**config.mk**
```make
export PLATFORM = asap7
export DESIGN_NAME = fifo_flags
export DESIGN_NICKNAME = d
export VERILOG_FILES = /design/src/rtl/fifo_flags.sv
export SDC_FILE = /design/constraint.sdc
export NUM_CORES = 1
export LEC_CHECK = 0
export BUFFER_PORTS_ARGS = -buffer_cell BUFx2_ASAP7_75t_R
export CAP_MARGIN = 10
export CORE_MARGIN = 0.5
export CORE_UTILIZATION = 55
export CORNER = TC
export CTS_BUF_LIST = BUFx4_ASAP7_75t_R
export DETAILED_ROUTE_END_ITERATION = 12
export GPL_TIMING_DRIVEN = 1
export HOLD_SLACK_MARGIN = 8.0
export PLACE_DENSITY = 0.83
export RECOVER_POWER = 100
export SLEW_MARGIN = 20
export SYNTH_ARGS = -nofsm -noshare
export SYNTH_HDL_FRONTEND = slang
export SYNTH_SLANG_ARGS = --single-unit
```
**constraint.sdc**
```tcl
# times in ps, capacitances in fF
create_clock -name clk -period 500 [get_ports clk]
set_clock_uncertainty 15 [all_clocks]
set_input_delay 125 -clock clk [delete_from_list [all_inputs] [get_ports clk]]
set_output_delay 125 -clock clk [all_outputs]
set_load 1 [all_outputs]
```
**src/rtl/fifo_flags.sv**
```systemverilog
// Parametrised synchronous FIFO with optional first-word-fall-through read,
// programmable almost-full/almost-empty thresholds, flush and sticky error flags.
module fifo_flags #(
    parameter int unsigned WIDTH    = 32,
    parameter int unsigned DEPTH    = 32,
    parameter int unsigned FWFT     = 0,
    parameter int unsigned AF_LEVEL = DEPTH - 2,
    parameter int unsigned AE_LEVEL = 2
) (
    input  logic                     clk,
    input  logic                     rst,
    input  logic                     flush,
    input  logic                     clr_err,
    input  logic                     wr,
    input  logic [WIDTH-1:0]         din,
    input  logic                     rd,
    output logic [WIDTH-1:0]         dout,
    output logic                     empty,
    output logic                     full,
    output logic                     almost_empty,
    output logic                     almost_full,
    output logic [$clog2(DEPTH):0]   count,
    output logic                     overflow,
    output logic                     underflow
);

    localparam int unsigned AW = $clog2(DEPTH);
    localparam int unsigned PW = AW + 1;

    logic [WIDTH-1:0] mem [DEPTH];
    logic [PW-1:0]    wr_ptr, rd_ptr;
    logic [PW-1:0]    wr_ptr_nxt, rd_ptr_nxt, cnt_nxt;
    logic             rd_acc, wr_acc;
    logic             ovf_nxt, unf_nxt;
    logic [AW-1:0]    wr_idx, rd_idx;

    assign wr_idx = wr_ptr[AW-1:0];
    assign rd_idx = rd_ptr[AW-1:0];

    // Acceptance, next pointers and next error state; flush masks both requests.
    always_comb begin
        rd_acc     = 1'b0;
        wr_acc     = 1'b0;
        wr_ptr_nxt = wr_ptr;
        rd_ptr_nxt = rd_ptr;
        cnt_nxt    = '0;
        ovf_nxt    = overflow && !clr_err;
        unf_nxt    = underflow && !clr_err;
        if (!flush) begin
            rd_acc = rd && !empty;
            wr_acc = wr && (!full || rd_acc);
            if (wr && !wr_acc) ovf_nxt = 1'b1;
            if (rd && !rd_acc) unf_nxt = 1'b1;
            wr_ptr_nxt = wr_ptr + PW'(wr_acc);
            rd_ptr_nxt = rd_ptr + PW'(rd_acc);
        end else begin
            wr_ptr_nxt = '0;
            rd_ptr_nxt = '0;
        end
        cnt_nxt = wr_ptr_nxt - rd_ptr_nxt;
    end

    // Pointers, status and error flags; status is registered from next-state pointers.
    always_ff @(posedge clk or negedge rst) begin
        if (!rst) begin
            wr_ptr       <= '0;
            rd_ptr       <= '0;
            count        <= '0;
            empty        <= 1'b1;
            full         <= 1'b0;
            almost_empty <= 1'b1;
            almost_full  <= (AF_LEVEL == 0);
            overflow     <= 1'b0;
            underflow    <= 1'b0;
        end else begin
            wr_ptr       <= wr_ptr_nxt;
            rd_ptr       <= rd_ptr_nxt;
            count        <= cnt_nxt;
            empty        <= (cnt_nxt == '0);
            full         <= (cnt_nxt == PW'(DEPTH));
            almost_empty <= (32'(cnt_nxt) <= AE_LEVEL);
            almost_full  <= (32'(cnt_nxt) >= AF_LEVEL);
            overflow     <= ovf_nxt;
            underflow    <= unf_nxt;
        end
    end

    always_ff @(posedge clk) begin
        if (wr_acc) mem[wr_idx] <= din;
    end

    // Show-ahead presents the head word directly; standard mode registers it on read.
    generate
        if (FWFT != 0) begin : g_fwft
            assign dout = mem[rd_idx];
        end else begin : g_std
            always_ff @(posedge clk or negedge rst) begin
                if (!rst)        dout <= '0;
                else if (flush)  dout <= '0;
                else if (rd_acc) dout <= mem[rd_idx];
            end
        end
    endgenerate

endmodule

```
; After elaboration in Yosys (flattened, before gate mapping)
; Memory sizes are Yosys's and may differ from the RTL's.
; Index checks and enable logic that the tools add are counted.
[word_totals]
register_bits = 56
latch_bits = 0
mem_bits_rw = 1024
rom_bits = 0
out_inout_bits = 44
mem_count = 1
[op_classes]
addsub = 3
multipliers = 0
div_mod_pow = 0
order_cmp = 2
n_eq_ne = 1
n_shift = 0
n_mux = 12
bitwise = 0
reduce_logical = 14
[mem_list]
columns = name, words, width, rd, rd_clocked_by_memory_dff, write_ports, line_no
row1 = mem, 32, 32, 1, 0, 1, 30  ; logic [WIDTH-1:0] mem [DEPTH];
[op_table]
columns = op, n
row1 = 32-bit 2-to-1 mux, 2
row2 = 6-bit by 1-bit adder with 6-bit output, 2
row3 = 6-bit 2-to-1 mux, 2
row4 = 1-bit 2-to-1 mux, 8
row5 = 6-bit equality test (second input constant), 1
row6 = 6-bit by 5-bit greater-or-equal comparator with 1-bit output (second input constant), 1
row7 = 6-bit by 2-bit <= comparator with 1-bit output (second input constant), 1
row8 = 1-bit logical AND, 6
row9 = 6-bit zero test, 1
row10 = 6-bit subtractor, 1
row11 = 1-bit zero test, 5
row12 = 2-bit nonzero test, 1
row13 = 1-bit logical OR, 1

; Longest topological paths before layout
; Gate-level depths: netlist (run 1).
[logic_depth]
word_depth = 8
depth_mapped = 14

; Least setup slack after synthesis (run 1)
; Ideal clock, no wire load.
[synth_path]
kind = input to register
from = input port wr
to = register full
setup_time_ps = 25.0
t_arrival_ps = 477.9
required_time_ps = 460.0
path_slack_ps = -17.9
cell_stages = 13
cell_sequence = BUFx4f > INVx2 > OR5x1 > BUFx6f > AND3x1 > BUFx2 > XOR2x2 > OAI22x1 > INVx1 > FAx1 > AO21x1 > OR4x1 > AOI21x1
[synth_between]
elab_chain_len = 5
[synth_rtl]
columns = item, line_no
row1 = "start, declared", 14  ; input logic wr,
row2 = 1-bit logical AND, 51  ; wr_acc = wr && (!full || rd_acc);
row3 = 6-bit by 1-bit adder with 6-bit output, 54  ; wr_ptr_nxt = wr_ptr + PW'(wr_acc);
row4 = 6-bit 2-to-1 mux, 49  ; if (!flush) begin
row5 = net wr_ptr_nxt[2], 32  ; logic [PW-1:0] wr_ptr_nxt, rd_ptr_nxt, cnt_nxt;
row6 = 6-bit subtractor, 60  ; cnt_nxt = wr_ptr_nxt - rd_ptr_nxt;
row7 = net cnt_nxt[3], 32
row8 = 6-bit equality test, 80  ; full <= (cnt_nxt == PW'(DEPTH));
row9 = "end signal, assigned", 80
row10 = "end, declared", 19  ; output logic full,
; The timed path passes the listed nets, and every way through them passes these cells.
; A chain may end at the register's enable or synchronous reset.

; Final worst setup path (run 1)
[layout_path]
from = register rd_ptr[1]
to = register dout[20]
[layout_between]
elab_chain_len = 3
[layout_rtl]
columns = item, line_no
row1 = "start, declared", 31  ; logic [PW-1:0] wr_ptr, rd_ptr;
row2 = "start signal, assigned", 77  ; rd_ptr <= rd_ptr_nxt;
row3 = memory 32 x 32 bit, --
row4 = 32-bit 2-to-1 mux, 100  ; else if (rd_acc) dout <= mem[rd_idx];
row5 = 32-bit 2-to-1 mux, 99  ; else if (flush) dout <= '0;
row6 = "end signal, assigned", 100
row7 = "end, declared", 17  ; output logic [WIDTH-1:0] dout,
; Every way passes these cells. The select of a mux whose other input is x is not followed.

==> impl_metrics.json, run 1 <==
{
  "status": "finished with violations",
  "violations": "slew limit, setup timing",
  "fin_ws_ps": -38.9,
  "yosysTopAreaCell": "DFFHQNx1",
  "grt_setup_unrepaired": "false",
  "ant_nets": 0,
  "routedWlPerCell_um": 2.47,
  "grt_pass1_wl_um": 23400,
  "worst-setup-path-type": "flip-flop to flip-flop",
  "port_buffers": 81,
  "die_w_um": 37.4,
  "tightest_slew_ps": 350,
  "vias_per_cell": 7.95,
  "cap_violations": 0,
  "area_delta_synth_final_pct": 2.99,
  "drt-initial-drc-count": 1549,
  "crit_top_cell": "OR3x1",
  "drcViolationCount": 0,
  "dr.pass1.iters": 6,
  "wirelength_um": 15500,
  "fin_cells": 6282,
  "critPathMaxFanout": 176,
  "start_util": 0.554,
  "p_leak_nw": 679,
  "cp.arrival_ps": 645,
  "cts_tree": "done",
  "cpPeakStageDelay_ps": 91,
  "hold_viol_final": 0,
  "cts_resized": 0,
  "cp.depth": 7,
  "cp_top_family": "compound AO/OA/AOI/OAI gates",
  "fillers": 6381,
  "hold_path_end": "overflow",
  "ir_drop_v": 0.00400,
  "diodes": 0,
  "synth_warnings": 1,
  "reg2regPathDepth": 7,
  "synth_area_sq_um": 729,
  "synthTopCellsByCount": "DFFHQNx1 (1024), AO21x1 (997), NOR2x1 (974), INVx1 (573), BUFx2 (558)",
  "seq_area_frac_synth": 0.439,
  "die-area_sq_mm": 0.00140,
  "synth_seq_cells": 1080,
  "gp_congestion": 0.554,
  "period_needed_ps": 539,
  "p_per_area_mw_per_mm2": 8740,
  "cts_root_buf": "BUFx4",
  "finalCritPeriodShare": 1.08,
  "dp_hpwl_um": 8460,
  "critPathLaunchType": "flip-flop",
  "post-cts-setup-buffer-count": 0,
  "cts_made_buffers": 179,
  "synth_top_area_frac": 0.410,
  "synth.distinct_cells": 34,
  "clockBufferDepth": 3,
  "clk_pin_slew_ps": 18,
  "required_ps": 606,
  "async_flop_share": 0.0519,
  "total_power_mw": 6.56,
  "vias": 50000,
  "r2r_slack_ps": -39,
  "slew_headroom": -0.0930,
  "nets": 5849,
  "avgSynthCellArea_sq_um": 0.123,
  "holdPathStages": 3,
  "core_area_sq_mm": 0.00131,
  "cp_num_buf_inv": 2,
  "fmax_mhz": 1860,
  "endpoint_kind": "flip-flop",
  "drive_above_1_share": 0.194,
  "hold_ws_ps": 28.3,
  "grt.overflow.total": 0,
  "setup_viol": 11,
  "dp.cells": 5957,
  "worstHoldStart": "wr",
  "synth_cells": 5910,
  "std_cell_rows": 134,
  "synth_top_flop_cell": "DFFHQNx1",
  "pin_count": 82,
  "r2r-end": "dout[20]",
  "hp-class": "input port to flip-flop",
  "yosys-top-cells-area": "DFFHQNx1 (41%), AO21x1 (12%), NOR2x1 (12%)",
  "slew_violations": 39,
  "die_y_um": 37.4,
  "h-tree-depth": 4,
  "cp_slowest_cell": "OA211x2",
  "cts_sinks": 1080,
  "grt_use_total": 0.131,
  "synth_most_common_cell": "DFFHQNx1",
  "dp_slack_ps": -10.0,
  "grt_pass1_vias": 44100,
  "worstPathCellList": "BUFx10 -> BUFx24 -> OA211x2 -> OR3x1 -> AND3x1 -> OR3x1 -> AO32x1",
  "insertion_delay_ps": 131,
  "r2r-start": "rd_ptr[1]",
  "grt_max_degree": 177
}
how the worst max path moves through the flow:
stage	start	to
after floorplan	wr	full
after global placement	rd	full
after detailed placement	rd	full
after CTS	rd_ptr[0]	full
after global routing	rd_ptr[0]	dout[10]
final	rd_ptr[1]	dout[20]
registers in the layout, summed over array words and instances (netlist names):
register      flops
count             6
wr_ptr            6
overflow          1
almost_full       1
almost_empty      1
mem            1024
empty             1
underflow         1
dout             32
rd_ptr            6
full              1
final cells by class:
cell class                      count  area, sq um  area share
Multi-Input combinational cell   3694          343       0.457
Tie cell                           56         2.45     0.00326
Sequential cell                  1080          320       0.426
Clock buffer                      277         28.3      0.0377
Inverter                          574         25.3      0.0337
Timing Repair Buffer              224         19.8      0.0263
Clock inverter                     41         2.48     0.00330
Tap cell                          336         9.80      0.0131
repair_timing:
item | 4_1_cts | 5_1_grt
endpoints found under the hold margin | 20 | 5
hold buffers | 5 | 2
setup endpoints to repair | 0 | 0
report_power, final:
group	total, mW	switching (mW)	internal (mW)
logic	1.61	0.706	0.900
clock network	1.93	0.929	0.997
registers	3.03	0.147	2.88
cells in the final DEF, fill, tap and decap left out, types with 7 or more instances in the layout:
cell type,n
AND2x2,28
AND3x1,177
AO21x1,997
AO32x1,35
BUFx10,8
BUFx2,174
BUFx3,26
BUFx4,278
BUFx6f,12
DFFASRHQNx1,56
DFFHQNx1,1024
INVx1,569
INVx2,39
NAND2x1,553
NOR2x1,974
OA211x2,513
OA21x2,37
OR2x2,7
OR3x1,326
TIEHIx1,56
XNOR2x2,11
per-layer routing:
layer  GRT usage  vias up  routed length [um]
M7             0        -                   0
M6             0        0                   5
M5        0.0280        4                 416
M4        0.0268      357                2120
M3         0.277     3446                7690
M2         0.304    27000                5260
M1             -    19200                   -
logic make-up (layout without fill, tap and decap cells):
logic type,Yosys count,count (layout),share of synthesized area
xor+xnor,17,17,0.00378
buf+inv,1135,1116,0.0908
flops,1080,1080,0.439
simple gates,2074,2074,0.249
fa+ha+maj,3,3,0.000740
other cells,1,56,0.0000600
compound gates,1600,1600,0.217
metrics by stage:
step                TNS (ps)  instance area, sq um   util
CTS                        0                   755  0.574
global placement       -11.4                   724  0.551
floorplan              -17.7                   731      -
detailed placement     -16.6                   724  0.551
global route               0                   751  0.571
finish                  -160                   751  0.571
worst reg2reg max path: stages, from the launching register on:
cell and delay [ps]:
DFFASRHQNx1 81, BUFx10 46, BUFx24 71, OA211x2 200
OR3x1 31, AND3x1 20, OR3x1 33, AO32x1 32
Note: power is estimated with default switching activity, not from simulation.
==> run 2: changes to the inputs <==
- PLACE_DENSITY: 0.83 -> 0.77
==> impl_metrics.json, run 2 (synthesis results as in run 1) <==
{
  "p_int_mw": 4.75,
  "gp_congestion": 0.551,
  "period_needed_ps": 557,
  "post-cts-setup-buffer-count": 0,
  "clk_pin_slew_ps": 20,
  "setup_viol": 12,
  "wl_m4_um": 1980,
  "dp.cells": 5949,
  "grt_setup_unrepaired": "false",
  "fmax_mhz": 1800,
  "cts_tree": "done",
  "h-tree-depth": 4,
  "cts_made_buffers": 181,
  "drt-initial-drc-count": 1394,
  "endpoint_kind": "flip-flop",
  "top_register": "mem",
  "core_area_sq_mm": 0.00131,
  "dp_hpwl_um": 8380,
  "die-area_sq_mm": 0.00140,
  "grt_pass1_vias": 43500,
  "clkPwrFrac": 0.291,
  "hold_ws_ps": 25.7,
  "cp.arrival_ps": 661,
  "critPathMaxFanout": 138,
  "area_delta_synth_final_pct": 2.71,
  "cts_root_buf": "BUFx4",
  "fin_cells": 6262,
  "dr.pass1.iters": 6,
  "largest_register_ffs": 1024,
  "status": "finished with violations",
  "worst-setup-path-type": "flip-flop to flip-flop",
  "vias_per_cell": 7.93,
  "drcViolationCount": 0,
  "comb_power_share": 0.246,
  "clockBufferDepth": 3,
  "start_util": 0.554,
  "wl_m2_um": 5650,
  "violations": "slew limit, setup timing",
  "p_per_area_mw_per_mm2": 8720,
  "grt_pass1_wl_um": 23500,
  "grt_max_degree": 154,
  "std_cell_rows": 134,
  "wirelength_um": 15600,
  "routedWlPerCell_um": 2.49,
  "ant_nets": 0,
  "p_switching_mw": 1.77,
  "grt.overflow.total": 0,
  "reg_top3": "mem x1024, dout x32",
  "slew_violations": 20,
  "cap_violations": 0,
  "required_ps": 605,
  "slew_headroom": -0.0192,
  "hp-class": "input port to flip-flop",
  "die_w_um": 37.4,
  "vias": 49600,
  "die_y_um": 37.4,
  "critPathLaunchType": "flip-flop",
  "tightest_slew_ps": 326,
  "mostFrequentLayoutCells": "DFFHQNx1 (1024), AO21x1 (997), NOR2x1 (974)",
  "grt_use_total": 0.132,
  "ir_drop_v": 0.00327,
  "diodes": 0,
  "p_seq_frac": 0.464,
  "drive_above_1_share": 0.192,
  "hold_viol_final": 0,
  "finalCritPeriodShare": 1.11,
  "fin_ws_ps": -56.8,
  "p_sw_frac": 0.272,
  "p_leak_nw": 675,
  "layout_commonest_cell": "DFFHQNx1",
  "pin_count": 82,
  "port_buffers": 81,
  "cts_sinks": 1080,
  "nets": 5843,
  "wl_m3_um": 7550,
  "insertion_delay_ps": 133
}
-- run 2: cell count changes in the layout (fill, tap and decap cells not counted), moves of 3 or more --
cell / change
BUFx2: -12
BUFx4: -6
BUFx6f: +7
INVx2: -7
BUFx3: +3
BUFx10: -5
-- run 2: worst paths after layout --
path | to | from | slack [ps] | depth (start not counted)
setup / recovery | dout[25] | rd_ptr[1] | -57 | 7
hold / removal | underflow | rd | 26 | 3
setup reg to reg | dout[25] | rd_ptr[1] | -57 | 7
hold reg to reg | mem[31][21] | mem[31][21] | 51 | 2
max in group asynchronous | empty | rst | 249 | 4
min in group asynchronous | dout[26] | rst | 30 | 3
-- run 2: critical path: stages (launching register included) --
cell and delay, ps:
DFFASRHQNx1 88, BUFx10 45, BUFx24 65, OA211x2 86, OR3x1 31, AND3x1 19, OR3x1 31, AO32x1 32
-- run 2: what timing repair did --
action,in CTS,in global routing
hold buffers,6,0
hold endpoints to repair,16,0
gates resized for setup,0,3
setup endpoints to repair,0,3
-- run 2: layer usage --
metal,vias to the layer above,share of wire,track usage
M7,-,0,0
M6,0,0.00013,0
M5,2,0.026,0.0275
M4,392,0.13,0.0284
M3,3205,0.48,0.272
M2,26900,0.36,0.315
M1,19200,-,-
-- run 2: power groups by stage --
stage	logic, mW	clock network [mW]	registers, mW
floorplan	1.43	0	3.10
global placement	1.58	0	3.11
detailed placement	1.59	0	3.11
CTS	1.59	1.90	3.03
global route	1.67	2.00	3.03
finish	1.60	1.90	3.02
-- run 2: final cells by class --
class                           count  area (sq um)
Fill cell                        6666           566
Multi-Input combinational cell   3694           343
Sequential cell                  1080           320
Clock buffer                      271          27.7
Inverter                          574          25.3
Timing Repair Buffer              216          18.7
Tap cell                          336          9.80
Tie cell                           56          2.45
Clock inverter                     35          2.14
-- run 2: metrics by stage --
step	area, sq um	setup TNS [ps]	utilization	setup WS (ps)	power, mW
floorplan	731	-17.7	-	-11.3	4.53
detailed placement	724	-17.7	0.551	-11.0	4.70
global placement	724	-9.59	0.551	-7.16	4.69
global route	749	0	0.569	3.88	6.70
CTS	755	0	0.574	30.3	6.52
finish	749	-389	0.569	-56.8	6.52
==> run 3: changes to the inputs <==
- CORE_ASPECT_RATIO: unset -> 0.5
==> impl_metrics.json, run 3 (synthesis results as in run 1) <==
{
  "die-area_sq_mm": 0.00140,
  "top_register": "mem",
  "grt_pass1_wl_um": 24400,
  "period_needed_ps": 515,
  "grt_use_total": 0.137,
  "port_buffers": 81,
  "clk_pin_slew_ps": 20,
  "dp_slack_ps": -8.78,
  "diodes": 0,
  "reg_top3": "mem x1024, dout x32",
  "nets": 5869,
  "grt_max_degree": 159,
  "violations": "setup timing",
  "critPathMaxFanout": 109,
  "p_leak_nw": 682,
  "ant_nets": 0,
  "vias": 50800,
  "die_y_um": 26.7,
  "ir_drop_v": 0.00284,
  "wl_m2_um": 5900,
  "grt_pass1_vias": 44900,
  "pin_count": 82,
  "gp_congestion": 0.599,
  "status": "finished with violations",
  "routedWlPerCell_um": 2.60,
  "total_power_mw": 6.56,
  "h-tree-depth": 4,
  "dp_hpwl_um": 9400,
  "cts_tree": "done",
  "fillers": 6590,
  "multiInputGateArea_sq_um": 343,
  "wl_m4_um": 2340,
  "cp.arrival_ps": 621,
  "p_per_area_mw_per_mm2": 8740,
  "vias_per_cell": 8.13,
  "slew_violations": 0,
  "critPathLaunchType": "flip-flop",
  "top_layer": "M7",
  "largest_register_ffs": 1024,
  "required_ps": 606,
  "slew_headroom": 0.0405,
  "drt-initial-drc-count": 1415,
  "layout_commonest_cell": "DFFHQNx1",
  "tightest_slew_ps": 307,
  "hold_viol_final": 0,
  "mostFrequentLayoutCells": "DFFHQNx1 (1024), AO21x1 (997), NOR2x1 (974)",
  "drive_above_1_share": 0.197,
  "start_util": 0.553,
  "drcViolationCount": 0,
  "dp.cells": 5937,
  "grt.overflow.total": 0,
  "cts_sinks": 1080,
  "post-cts-setup-buffer-count": 0,
  "cts_root_buf": "BUFx4",
  "clockBufferDepth": 3,
  "std_cell_rows": 95,
  "die_w_um": 52.5,
  "setup_viol": 6,
  "insertion_delay_ps": 132,
  "area_delta_synth_final_pct": 2.98,
  "seq_area_sq_um": 320,
  "wirelength_um": 16300,
  "fmax_mhz": 1940,
  "wl_m3_um": 7520,
  "endpoint_kind": "flip-flop",
  "fin_cells": 6250,
  "fin_ws_ps": -14.6,
  "worst-setup-path-type": "flip-flop to flip-flop",
  "core_area_sq_mm": 0.00132,
  "grt_setup_unrepaired": "false",
  "finalCritPeriodShare": 1.03,
  "dr.pass1.iters": 4,
  "cts_made_buffers": 170,
  "hp-class": "input port to flip-flop",
  "cap_violations": 0
}
[run 3: power by group]
group	total, mW	internal, mW	switching (mW)
Combinational	1.62	0.906	0.715
Sequential	3.02	2.88	0.148
Clock	1.92	0.981	0.935
Total	6.56	4.76	1.80
[run 3: layout make-up]
cell class                      count  area share
Tap cell                          287      0.0111
Sequential cell                  1080       0.426
Timing Repair Buffer              253      0.0292
Clock buffer                      273      0.0371
Multi-Input combinational cell   3694       0.457
Tie cell                           56     0.00326
Inverter                          574      0.0337
Clock inverter                     33     0.00282
[run 3: worst paths after layout]
check	from	end	slack, ps	depth (start not counted)
worst max-delay path	rd_ptr[1]	dout[9]	-15	7
worst min-delay path	flush	wr_ptr[5]	26	3
worst max register to register	rd_ptr[1]	dout[9]	-15	7
worst min register to register	mem[3][29]	mem[3][29]	50	2
max in group asynchronous	rst	dout[28]	284	4
min in group asynchronous	rst	dout[18]	28	3
[run 3: routing by layer]
metal,vias up,global-route usage
M1,19200,-
M2,27500,0.337
M3,3709,0.271
M4,410,0.0294
M5,9,0.0331
M6,7,0
M7,-,0.00125
[run 3: critical path, cell delays in order (launching register included)]
cell and delay, ps:
DFFASRHQNx1 90, BUFx10 53, BUFx6f 52, OA211x2 82, OR3x1 34, AND3x1 23, OR3x1 29, AO32x1 29
[run 3: timing repair]
action,4_1_cts,5_1_grt
setup endpoints to repair,0,7
endpoints found under the hold margin,20,1
resized for setup,0,1
hold buffers,5,1
[run 3: metrics by stage]
step            util  TNS (ps)  area [sq um]  hold slack (ps)
6_report       0.569     -35.3           751             25.9
5_1_grt        0.569         0           751             11.0
4_1_cts        0.573         0           755             11.1
3_5_place_dp   0.550     -13.1           725             50.1
3_3_place_gp   0.550     -17.4           725             49.9
2_1_floorplan      -     -17.7           731             48.6
